===== src/rtl/mux_scan_sel.sv =====
// rtl/mux_scan_sel.sv - registered N-channel selector with manual select and auto-scan sequencer
module mux_scan_sel #(
  parameter int N_CH  = 8,
  parameter int SEL_W = 3,
  parameter int DWELL = 1
) (
  input  logic             Clk,
  input  logic             Rst,
  input  logic             En,
  input  logic             Mode,
  input  logic [SEL_W-1:0] S,
  input  logic [N_CH-1:0]  D,
  output logic             Y,
  output logic             Yn,
  output logic [SEL_W-1:0] Ch,
  output logic             Frame
);

  localparam int CNT_W = (DWELL > 1) ? $clog2(DWELL) : 1;
  localparam logic [SEL_W-1:0] LAST_CH  = SEL_W'(N_CH - 1);
  localparam logic [CNT_W-1:0] LAST_CNT = CNT_W'(DWELL - 1);
  localparam logic [SEL_W:0]   N_CH_W   = (SEL_W + 1)'(N_CH);

  logic             y_q, y_d;
  logic             yn_q, yn_d;
  logic [SEL_W-1:0] ch_q, ch_d;
  logic             frame_q, frame_d;
  logic [SEL_W-1:0] idx_q, idx_d;
  logic [CNT_W-1:0] cnt_q, cnt_d;
  logic             mode_q, mode_d;

  logic [SEL_W-1:0] scan_idx;
  logic [CNT_W-1:0] scan_cnt;
  logic             last_cnt;
  logic             sel_ok;

  // Next-state: disable blanks the output but freezes the scan position;
  // entering auto from manual/reset starts channel 0 as if idx/cnt were zero.
  always_comb begin
    y_d      = y_q;
    yn_d     = yn_q;
    ch_d     = ch_q;
    frame_d  = 1'b0;
    idx_d    = idx_q;
    cnt_d    = cnt_q;
    mode_d   = mode_q;
    scan_idx = mode_q ? idx_q : '0;
    scan_cnt = mode_q ? cnt_q : '0;
    last_cnt = (scan_cnt == LAST_CNT);
    sel_ok   = ({1'b0, S} < N_CH_W);

    if (En) begin
      y_d  = 1'b0;
      yn_d = 1'b1;
    end else if (!Mode) begin
      y_d    = sel_ok ? D[S] : 1'b0;
      yn_d   = sel_ok ? ~D[S] : 1'b1;
      ch_d   = S;
      idx_d  = '0;
      cnt_d  = '0;
      mode_d = 1'b0;
    end else begin
      y_d     = D[scan_idx];
      yn_d    = ~D[scan_idx];
      ch_d    = scan_idx;
      frame_d = (scan_idx == LAST_CH) && last_cnt;
      mode_d  = 1'b1;
      if (last_cnt) begin
        cnt_d = '0;
        idx_d = (scan_idx == LAST_CH) ? '0 : scan_idx + 1'b1;
      end else begin
        cnt_d = scan_cnt + 1'b1;
        idx_d = scan_idx;
      end
    end
  end

  // State register with synchronous reset to the idle/blank state.
  always_ff @(posedge Clk) begin
    if (Rst) begin
      y_q     <= 1'b0;
      yn_q    <= 1'b1;
      ch_q    <= '0;
      frame_q <= 1'b0;
      idx_q   <= '0;
      cnt_q   <= '0;
      mode_q  <= 1'b0;
    end else begin
      y_q     <= y_d;
      yn_q    <= yn_d;
      ch_q    <= ch_d;
      frame_q <= frame_d;
      idx_q   <= idx_d;
      cnt_q   <= cnt_d;
      mode_q  <= mode_d;
    end
  end

  assign Y     = y_q;
  assign Yn    = yn_q;
  assign Ch    = ch_q;
  assign Frame = frame_q;

endmodule


===== config.mk =====
export PLATFORM = ihp-sg13g2
export DESIGN_NAME = mux_scan_sel
export DESIGN_NICKNAME = d
export VERILOG_FILES = /design/src/rtl/mux_scan_sel.sv
export SDC_FILE = /design/constraint.sdc
export NUM_CORES = 1
export LEC_CHECK = 0
export BUFFER_PORTS_ARGS = -buffer_cell sg13g2_buf_2
export CAP_MARGIN = 20
export CORE_AREA = 24 24 87 90
export CTS_BUF_LIST = sg13g2_buf_16
export DETAILED_ROUTE_END_ITERATION = 10
export DIE_AREA = 0 0 111 114
export PLACE_DENSITY_LB_ADDON = 0.25
export SETUP_SLACK_MARGIN = 0.3
export SYNTH_ARGS = -nofsm -noshare
export SYNTH_HDL_FRONTEND = slang
export SYNTH_SLANG_ARGS = --single-unit

===== constraint.sdc =====
create_clock -name Clk -period 0.95 [get_ports Clk]
set_input_delay 0.19 -clock Clk [delete_from_list [all_inputs] [get_ports Clk]]
set_output_delay 0.19 -clock Clk [all_outputs]
set_load 0.02 [all_outputs]

# Yosys cells after proc, flatten, opt, wreduce, memory -nomap -nowiden
# Cells that the tools add are included.
op_classes:
  add_sub_neg: 2
  order_cmp: 2
  eq_ne: 1
  n_mux: 15
  bitwise: 4
  n_reduce_logical: 3
ops:
  columns: ["operator", "n"]
  rows:
  - ["$mux W3", 5]
  - ["$lt A3 B4 Y1 const B", 2]
  - ["$mux W1", 8]
  - ["$bmux W1 S3", 2]
  - ["$not A1 Y1", 4]
  - ["$add A3 B1 Y3 const B", 1]
  - ["$eq A3 B3 Y1 const B", 1]
  - ["$reduce_or A3 Y1", 1]
  - ["$reduce_or A2 Y1", 1]
  - ["$add A1 B1 Y1 const B", 1]
  - ["$logic_and A1 B1 Y1", 1]
word_totals:
  register_bits: 11
  in_bits: 15
  output_inout_bits: 6

# Logic depth before layout (Yosys ltp)
# Gate-level depths: netlist (run 1).
depth:
  depth_word: 5
  ltp_mapped: 5

# Worst setup path after synthesis (run 1)
# No wires, ideal clock.
synth_timing:
  path_kind: "register to register"
  startpoint: "reg idx_q[1]"
  endpoint: "reg y_q, in the netlist Y"
  setup_ns: 0.117
  arrival_time_ns: 0.708
  slack_ns: 0.125
  stages_incl_launch_ff: 6
  n_path_buf: 1
  synth_period_minus_slack_ns: 0.825
  cell_sequence: "dfrbpq_1 > buf_16 > mux2_1 > nor3_2 > nor4_2 > a21o_1"
synth_via:
  elab_chain_cells: 4
synth_rtl:
  columns: ["item", "line", "source"]
  rows:
  - ["from (decl)", "28", "logic [SEL_W-1:0] idx_q, idx_d;"]
  - ["from (signal assigned)", "93", "idx_q <= idx_d;"]
  - ["$mux W3", "47", "scan_idx = mode_q ? idx_q : '0;"]
  - ["$bmux W1 S3", "63", "y_d = D[scan_idx];"]
  - ["$mux W1 (implied by the code)", "63", null]
  - ["$mux W1", "55", "end else if (!Mode) begin"]
  - ["to (signal assigned)", "89", "y_q <= y_d;"]
  - ["to (decl)", "24", "logic y_q, y_d;"]
# No other way between the ends. The select of a mux whose other input is x is not followed.
# A chain may end at the register's enable or synchronous reset.

# Worst setup path after layout (run 1)
# Same ends and word-level chain as after synthesis.

==> impl_metrics.ini, run 1 <==
[power]
power.density_mw_per_mm2 = 761.5
p_leak_nw = 139.5
swShare_pct = 15.57
p_clk_share_pct = 45.6
peakVddDrop_uv = 10540
p_sw_w = 0.0002049
seqPwrFrac_pct = 45.0
combPwrFrac_pct = 9.4
p_int_w = 0.001110

[setup_path]
critPathRequiredTime_ns = 0.95
worstSetupStartpointType = register
arrival_ns = 0.81
cp_num_buf_inv = 0
cp_cell_sequence = mux2_1 -> nor2_2 -> nor4_2 -> a21o_1
max_stage_delay_ns = 0.20
critPathMaxFanout = 4
worst_setup_path_end_kind = register
critPathSlowestCell = dfrbpq_2
cpLargestDelayFamily = flip-flops
timing_worst_setup_path_type = reg2reg

[synth]
synth_compound_gate_area_share_pct = 15.90
muxShareOfSynthArea_pct = 8.984
yosysTopAreaCell = dfrbpq_1
synth-main-ff-cell = dfrbpq_1
synth_xor_area_share_pct = 0
synthCells = 77
synth_seq_cells = 10
yosys-top-cells-count = 14 x a21oi_1, 10 x dfrbpq_1, 7 x nor2_1
synthesis.area_mm2 = 0.001232
netlist.area_leader.share_pct = 39.77
yosysSeqAreaShare_pct = 39.77
synth_comb_area_leader = simple AND/OR/NAND/NOR gates
netlist_top_cells_area = dfrbpq_1 40%, a21oi_1 10%, mux2_1 5.9%
synth_warnings = 1
synth_cell_types = 27
synth-simple-area-share_pct = 25.33
avgSynthCellArea_um2 = 16.00
yosysMostFrequentCell = a21oi_1

[timing]
fanout_violations = 0
whs_ns = 0.2558
fin_crit_sh_pct = 84.54
fmax_mhz = 1245
slew_headroom_pct = 94.05
rsz0062_at_grt = true
setup_tns_ns = 0
finalMaxSlewViolations = 0
timing.final.crit_period_ns = 0.8031
setup_ws_ns = 0.1469
worst_slew_pin_slew_ns = 0.1492
finalClockSkew_ns = 0.0007884
timing_hold_violations_final = 0
setup_viol = 0

[global_routing]
grt_pass1_vias = 646
grt_pass1_wl_mm = 4.046
gr-total-overflow = 0
grt_usage_pct = 3.007
grt_max_degree = 7
grt_antenna_before_repair = 0

[die]
core_mm2 = 0.003803
start_util_pct = 32.40
rows = 16
die_w_um = 111
tap-cell-count = 0
boundaryPins = 21
die_area_mm2 = 0.01265
fp.dieH_um = 114

[detailed_routing]
drcViolationCount = 0
ant_nets = 0
drt-initial-drc-count = 23
drt_first_pass_iters = 4
drt-wirelength-per-cell_um = 22.60
viasPerCell = 5.264
vias = 637
wirelength_mm = 2.735

[finish]
area_delta_synth_final_pct = 40.21
antenna-diode-count = 0
layout-drive-gt1-share_pct = 35.54
final_nets = 137

[job]
drv_cap = 0

[clocking]
cts_tree = done
clock_latency_ns = 0.12
hold_buffers = 0
cts_sinks = 10
clock_path_buffers = 2
clk_pin_slew_worst_paths_ns = 0.02
numCtsBuffers = 3
root_buffer = buf_16
h-tree-depth = 1

[outcome]
outcome = finished, final reports clean

[place]
dpl.hpwl_mm = 2.136
globalplace.congestion = 0.5147
io_buffers = 20
pre_cts_ws_ns = 0.07784

[hold_path]
holdCritPathClass = in2reg
[layout by cell type (no fill, tap or decap)]
cell      count
a21o_1        1
a21oi_1      12
a21oi_2       2
a22oi_1       1
and2_1        1
and4_1        1
buf_1         8
buf_16        3
buf_2        24
buf_4         1
buf_8         3
dfrbpq_1      7
dfrbpq_2      3
inv_1         4
mux2_1        4
mux4_1        1
nand2_1       3
nand2_2       2
nand2b_1      5
nand2b_2      1
nand3_1       4
nand3b_1      1
nor2_1        6
nor2_2        1
nor2b_1       1
nor3_1        2
nor3_2        2
nor4_1        1
nor4_2        1
o21ai_1       5
tiehi        10
[per-stage QoR]
step	cell area (µm²)	cells	total power [W]	util, %
finish	1727	121	0.001315	45.42
global route	1727	121	0.001361	45.42
CTS	1706	121	0.001324	44.85
detailed placement	1446	109	0.0007036	38.02
global placement	1446	109	0.0007024	38.02
floorplan	1312	86	0.0006607	-
[sequential cells by signal (all words and copies together), names as in the netlist]
name / count
Frame: 1
Ch: 3
Yn: 1
mode_q: 1
idx_q: 3
Y: 1
[per-layer routing]
| layer | track usage (%) | wire length (µm) |
|---|---|---|
| Metal4 | 0 | 6 |
| Metal5 | 0 | 0 |
| Metal2 | 7.366 | 1551 |
| Metal3 | 4.973 | 1177 |
[final timing paths]
check | start | to | slack, ns | cells after the start
worst max-delay path | idx_q[1] | Y | 0.15 | 4
worst min register to register | Ch[0] | Ch[0] | 0.31 | 2
worst min-delay path | Rst | Ch[2] | 0.26 | 2
worst max register to register | idx_q[1] | Y | 0.15 | 4
[what timing repair did]
| item | CTS | global route |
|---|---|---|
| cloned | 0 | 0 |
| gates resized for setup | 8 | 6 |
| setup buffers | 8 | 0 |
| endpoints found under the setup margin | 9 | 10 |
| hold endpoints to repair | 0 | 0 |
| pin swaps | 5 | 3 |
[power by group through the flow]
stage,clock (W),sequential [W],combinational [W]
after global placement,0,0.000594,0.000108
final,0.000599,0.000592,0.000124
after CTS,0.000610,0.000592,0.000122
after detailed placement,0,0.000594,0.000109
after floorplan,0,0.000597,0.0000636
after global routing,0.000631,0.000593,0.000137
[logic make-up (layout without fill, tap and decap cells)]
kind of cell           after synthesis  count (layout)
buffers and inverters                8              43
AO/OA/AOI/OAI                       21              21
flip-flops                          10              10
multiplexers                         5               5
AND/OR/NAND/NOR                     32              32
other                                1              10
[area by class of cell]
type	instances	area, µm²
clock buffers	3	136.1
tie cells	10	72.58
multi-input cells	58	640.5
repair buffers	36	361.1
flip-flops and latches	10	495.3
fillers	245	2076
clock inverters	1	5.443
inverters	3	16.33
Note: power is estimated with default switching activity, not from simulation.
==> run 2: changes to the inputs <==
==> constraint.sdc (replaced) <==
create_clock -name Clk -period 0.8 [get_ports Clk]
set_input_delay 0.16 -clock Clk [delete_from_list [all_inputs] [get_ports Clk]]
set_output_delay 0.16 -clock Clk [all_outputs]
set_load 0.02 [all_outputs]
==> run 2 against run 1 <==
  * Cell area grew 11%
  * Highest routed layer unchanged
  * Clock power grew 19%
  * Total power grew 23%
  * Routed wire length grew 4.0%
  * Sequential share of layout area shrank 2.6 points
  * Via count grew 6.0%
  * Critical path type unchanged
  * Cell count grew 4.1%
==> impl_metrics.ini, run 2 (synthesis results as in run 1) <==
[clocking]
cts_sinks = 10
clock_path_buffers = 2
clk_pin_slew_worst_paths_ns = 0.02
numCtsBuffers = 3
root_buffer = buf_16
clock_latency_ns = 0.12
h-tree-depth = 1
cts_tree = done

[global_routing]
gr-total-overflow = 0
grt_pass1_wl_mm = 4.500
grt_usage_pct = 3.287
grt_max_degree = 9
grt_pass1_vias = 709
grt_antenna_before_repair = 0

[hold_path]
holdCritPathClass = in2reg

[finish]
antenna-diode-count = 0
mostFrequentLayoutCells = 18 x buf_2, 12 x buf_1, 10 x tiehi, 10 x a21oi_1, 10 x buf_8
area_delta_synth_final_pct = 56.11
layout-drive-gt1-share_pct = 40.48
layout_commonest_cell = buf_2
final_nets = 142

[power]
seqPwrFrac_pct = 43.9
p_leak_nw = 134.7
p_int_w = 0.001358
power.density_mw_per_mm2 = 840.3
p_sw_w = 0.0002584
swShare_pct = 15.99
peakVddDrop_uv = 16680
combPwrFrac_pct = 11.8
p_clk_share_pct = 44.2

[timing]
fanout_violations = 0
fmax_mhz = 1267
timing.final.crit_period_ns = 0.7895
whs_ns = 0.2923
fin_crit_sh_pct = 98.69
slew_headroom_pct = 92.91
rsz0062_at_grt = true
timing_hold_violations_final = 0
setup_ws_ns = 0.01052
finalMaxSlewViolations = 0
finalClockSkew_ns = 0.001407
setup_tns_ns = 0
worst_slew_pin_slew_ns = 0.1779
setup_viol = 0

[setup_path]
worst_setup_path_end_kind = register
worstSetupStartpointType = register
critPathRequiredTime_ns = 0.80
timing_worst_setup_path_type = reg2reg
arrival_ns = 0.79
critPathMaxFanout = 7

[detailed_routing]
drt_first_pass_iters = 4
wirelength_mm = 2.844
drt-initial-drc-count = 37
ant_nets = 0
vias = 675
viasPerCell = 5.357
drt-wirelength-per-cell_um = 22.57
drcViolationCount = 0

[place]
globalplace.congestion = 0.4810
dpl.hpwl_mm = 2.191
io_buffers = 20
pre_cts_ws_ns = -0.04283

[die]
die_area_mm2 = 0.01265
core_mm2 = 0.003803
boundaryPins = 21
start_util_pct = 32.40
rows = 16
fp.dieH_um = 114
tap-cell-count = 0
die_w_um = 111

[outcome]
outcome = finished, final reports clean

[job]
drv_cap = 0
==> run 2: layout make-up <==
| cell class | instances | area, µm² |
|---|---|---|
| Clock inverter | 1 | 5.443 |
| Multi-Input combinational cell | 58 | 655.0 |
| Tie cell | 10 | 72.58 |
| Clock buffer | 3 | 136.1 |
| Inverter | 3 | 21.77 |
| Sequential cell | 10 | 500.8 |
| Timing Repair Buffer | 41 | 531.6 |
| Fill cell | 219 | 1880 |
==> run 2: worst paths after layout <==
check        startpoint  slack (ns)  cells past startpoint    end
max            idx_q[0]        0.01                      4      Y
min                 Rst        0.29                      3     Yn
max reg2reg    idx_q[0]        0.01                      4      Y
min reg2reg       Ch[2]        0.33                      2  Ch[2]
==> run 2: stage by stage <==
step	utilization (%)	area [µm²]	instances	power [W]
after global placement	39.50	1502	116	0.0008408
final	50.57	1923	126	0.001616
after global routing	50.57	1923	126	0.001668
after CTS	47.28	1798	124	0.001596
after detailed placement	39.50	1502	116	0.0008424
after floorplan	-	1317	86	0.0007869
==> run 2: what timing repair did <==
| item | in CTS | in global routing |
|---|---|---|
| hold buffers | 0 | 0 |
| pin swaps | 11 | 11 |
| setup buffers | 4 | 2 |
| resized for setup | 19 | 11 |
| gates cloned | 0 | 0 |
| endpoints found under the setup margin | 16 | 16 |
==> run 2: power groups by stage <==
stage	Sequential [W]	Clock (W)	Combinational, W
3_5_place_dp	0.000709	0	0.000133
2_1_floorplan	0.000711	0	0.0000760
6_report	0.000710	0.000715	0.000191
4_1_cts	0.000709	0.000724	0.000163
3_3_place_gp	0.000709	0	0.000131
5_1_grt	0.000712	0.000749	0.000208
==> run 2: critical path, cell delays in order, from the launching register on <==
cell and delay [ns]:
dfrbpq_2 0.22, mux2_1 0.18, a22oi_1 0.07, o21ai_1 0.08, a21o_1 0.12
==> run 2: layer usage <==
layer | share of wire (%) | routed length, µm | global-route usage, %
Metal2 | 60 | 1711 | 8.716
Metal3 | 38 | 1091 | 4.945
Metal4 | 1.5 | 42 | 0
Metal5 | 0 | 0 | 0
==> run 3: changes to the inputs <==
--- a/config.mk
+++ b/config.mk
@@ -11,7 +11,7 @@
 export CTS_BUF_LIST = sg13g2_buf_16
 export DETAILED_ROUTE_END_ITERATION = 10
 export DIE_AREA = 0 0 111 114
-export PLACE_DENSITY_LB_ADDON = 0.25
+export MAX_ROUTING_LAYER = Metal4
 export SETUP_SLACK_MARGIN = 0.3
 export SYNTH_ARGS = -nofsm -noshare
 export SYNTH_HDL_FRONTEND = slang
==> run 3 against run 2 <==
  * The flow now finishes with violations (setup timing)
  * Sequential power hardly changed
  * Via count stayed put
  * First-iteration DRC count is 16% higher
  * Combinational power hardly changed
  * Flip-flop and latch count stayed put
  * Critical path type unchanged
  * Critical endpoint is now Ch[1]
  * Largest cell class unchanged
==> impl_metrics.ini, run 3 (synthesis results as in run 1) <==
[finish]
final_core_util_pct = 51.00
final-instance-count-excl-fill = 127
antenna-diode-count = 0
final_nets = 143
layout-drive-gt1-share_pct = 41.73
area_delta_synth_final_pct = 57.44
seqCellArea_um2 = 500.8
multi_input_area_um2 = 667.7
fillers = 219
layout_commonest_cell = buf_2
mostFrequentLayoutCells = 17 x buf_2, 12 x buf_8, 12 x buf_1, 10 x tiehi, 9 x a21oi_1

[clocking]
hold_buffers = 0
cts_sinks = 10
cts_tree = done
h-tree-depth = 1
numCtsBuffers = 3
clk_pin_slew_worst_paths_ns = 0.02
clock_latency_ns = 0.12
root_buffer = buf_16
clock_path_buffers = 2

[power]
finalPower_w = 0.001615
p_int_w = 0.001355
p_clk_share_pct = 44.5
combPwrFrac_pct = 11.7
swShare_pct = 16.10
p_leak_nw = 134.2
p_sw_w = 0.0002600
peakVddDrop_uv = 4128
seqPwrFrac_pct = 43.8
power.density_mw_per_mm2 = 832.6

[detailed_routing]
wl_metal4_um = 13
ant_nets = 0
drt-wirelength-per-cell_um = 21.60
wl_metal3_mm = 1.215
viasPerCell = 5.315
drcViolationCount = 0
wirelength_mm = 2.743
wl_metal2_mm = 1.514
drt-initial-drc-count = 43
drt_first_pass_iters = 4
vias = 675

[global_routing]
grt_pass1_vias = 673
grt_max_degree = 9
grt_usage_pct = 4.434
grt_pass1_wl_mm = 4.276
grt_antenna_before_repair = 0
gr-total-overflow = 0

[setup_path]
cp_num_buf_inv = 2
worst_setup_path_end_kind = register
timing_worst_setup_path_type = reg2reg
cp_cell_sequence = buf_1 -> buf_8 -> nand3_1 -> a21oi_2 -> a21oi_1 -> nor2_1
max_stage_delay_ns = 0.20
cpLargestDelayFamily = flip-flops
arrival_ns = 0.80
critPathMaxFanout = 5
critPathSlowestCell = dfrbpq_2
critPathRequiredTime_ns = 0.80
worstSetupStartpointType = register

[timing]
finalClockSkew_ns = 0.001534
rsz0062_at_grt = true
setup_ws_ns = -0.005201
fmax_mhz = 1242
whs_ns = 0.2855
timing_hold_violations_final = 0
timing.final.crit_period_ns = 0.8052
fin_crit_sh_pct = 100.7
setup_viol = 1
finalMaxSlewViolations = 0
slew_headroom_pct = 92.88
setup_tns_ns = -0.005201
fanout_violations = 0
worst_slew_pin_slew_ns = 0.1785

[hold_path]
holdCritPathClass = in2reg

[die]
rows = 16
core_mm2 = 0.003803
fp.dieH_um = 114
tap-cell-count = 0
die_w_um = 111
die_area_mm2 = 0.01265
start_util_pct = 32.40
boundaryPins = 21

[outcome]
outcome = finished with violations
violations = setup timing

[place]
globalplace.congestion = 0.6515
dpl.hpwl_mm = 2.088
io_buffers = 20
place_inst = 111

[job]
drv_cap = 0
run 3: cell type report:
cell class / count / area share [%]
multi-input cells: 58 / 34.42
repair buffers: 42 / 27.78
flip-flops and latches: 10 / 25.82
clock buffers: 3 / 7.016
tie cells: 10 / 3.742
inverters: 3 / 0.9355
clock inverters: 1 / 0.2806
run 3: worst register-to-register path, delay by kind of cell, from the launching register on:
kind / cells / stage delay [ns]
AND/OR/NAND/NOR: 2 / 0.15
flip-flops: 1 / 0.20
buffers and inverters: 2 / 0.18
AO/OA/AOI/OAI: 2 / 0.15
run 3: metrics by stage:
| step | setup WS, ns | cell area, µm² |
|---|---|---|
| 2_1_floorplan | 0.01334 | 1317 |
| 3_3_place_gp | -0.007360 | 1482 |
| 3_5_place_dp | -0.03346 | 1482 |
| 4_1_cts | -0.004202 | 1882 |
| 5_1_grt | -0.08636 | 1940 |
| 6_report | -0.005201 | 1940 |
run 3: what timing repair did:
| item | 4_1_cts | 5_1_grt |
|---|---|---|
| pin swaps | 5 | 1 |
| endpoints found under the setup margin | 16 | 16 |
| setup buffers | 10 | 2 |
| gates resized for setup | 21 | 8 |
run 3: per-layer routing:
metal	up-vias	share of wire [%]	track usage, %
Metal5	-	0	-
Metal4	0	0.47	0
Metal3	6	44	5.001
Metal2	300	55	8.099
Metal1	369	-	-
run 3: power groups by stage:
stage               logic (W)  clock network (W)  registers, W
detailed placement   0.000135                  0      0.000708
floorplan           0.0000760                  0      0.000711
global placement     0.000134                  0      0.000708
finish               0.000189           0.000719      0.000707
CTS                  0.000177           0.000730      0.000707
global route         0.000205           0.000751      0.000708
run 3: final timing paths:
kind                            depth (start not counted)     start  slack, ns  endpoint
worst max-delay path                                    6  idx_q[1]     -0.005     Ch[1]
worst min-delay path                                    3       Rst       0.29        Yn
worst max register to register                          6  idx_q[1]     -0.005     Ch[1]
worst min register to register                          2    mode_q       0.34     Frame
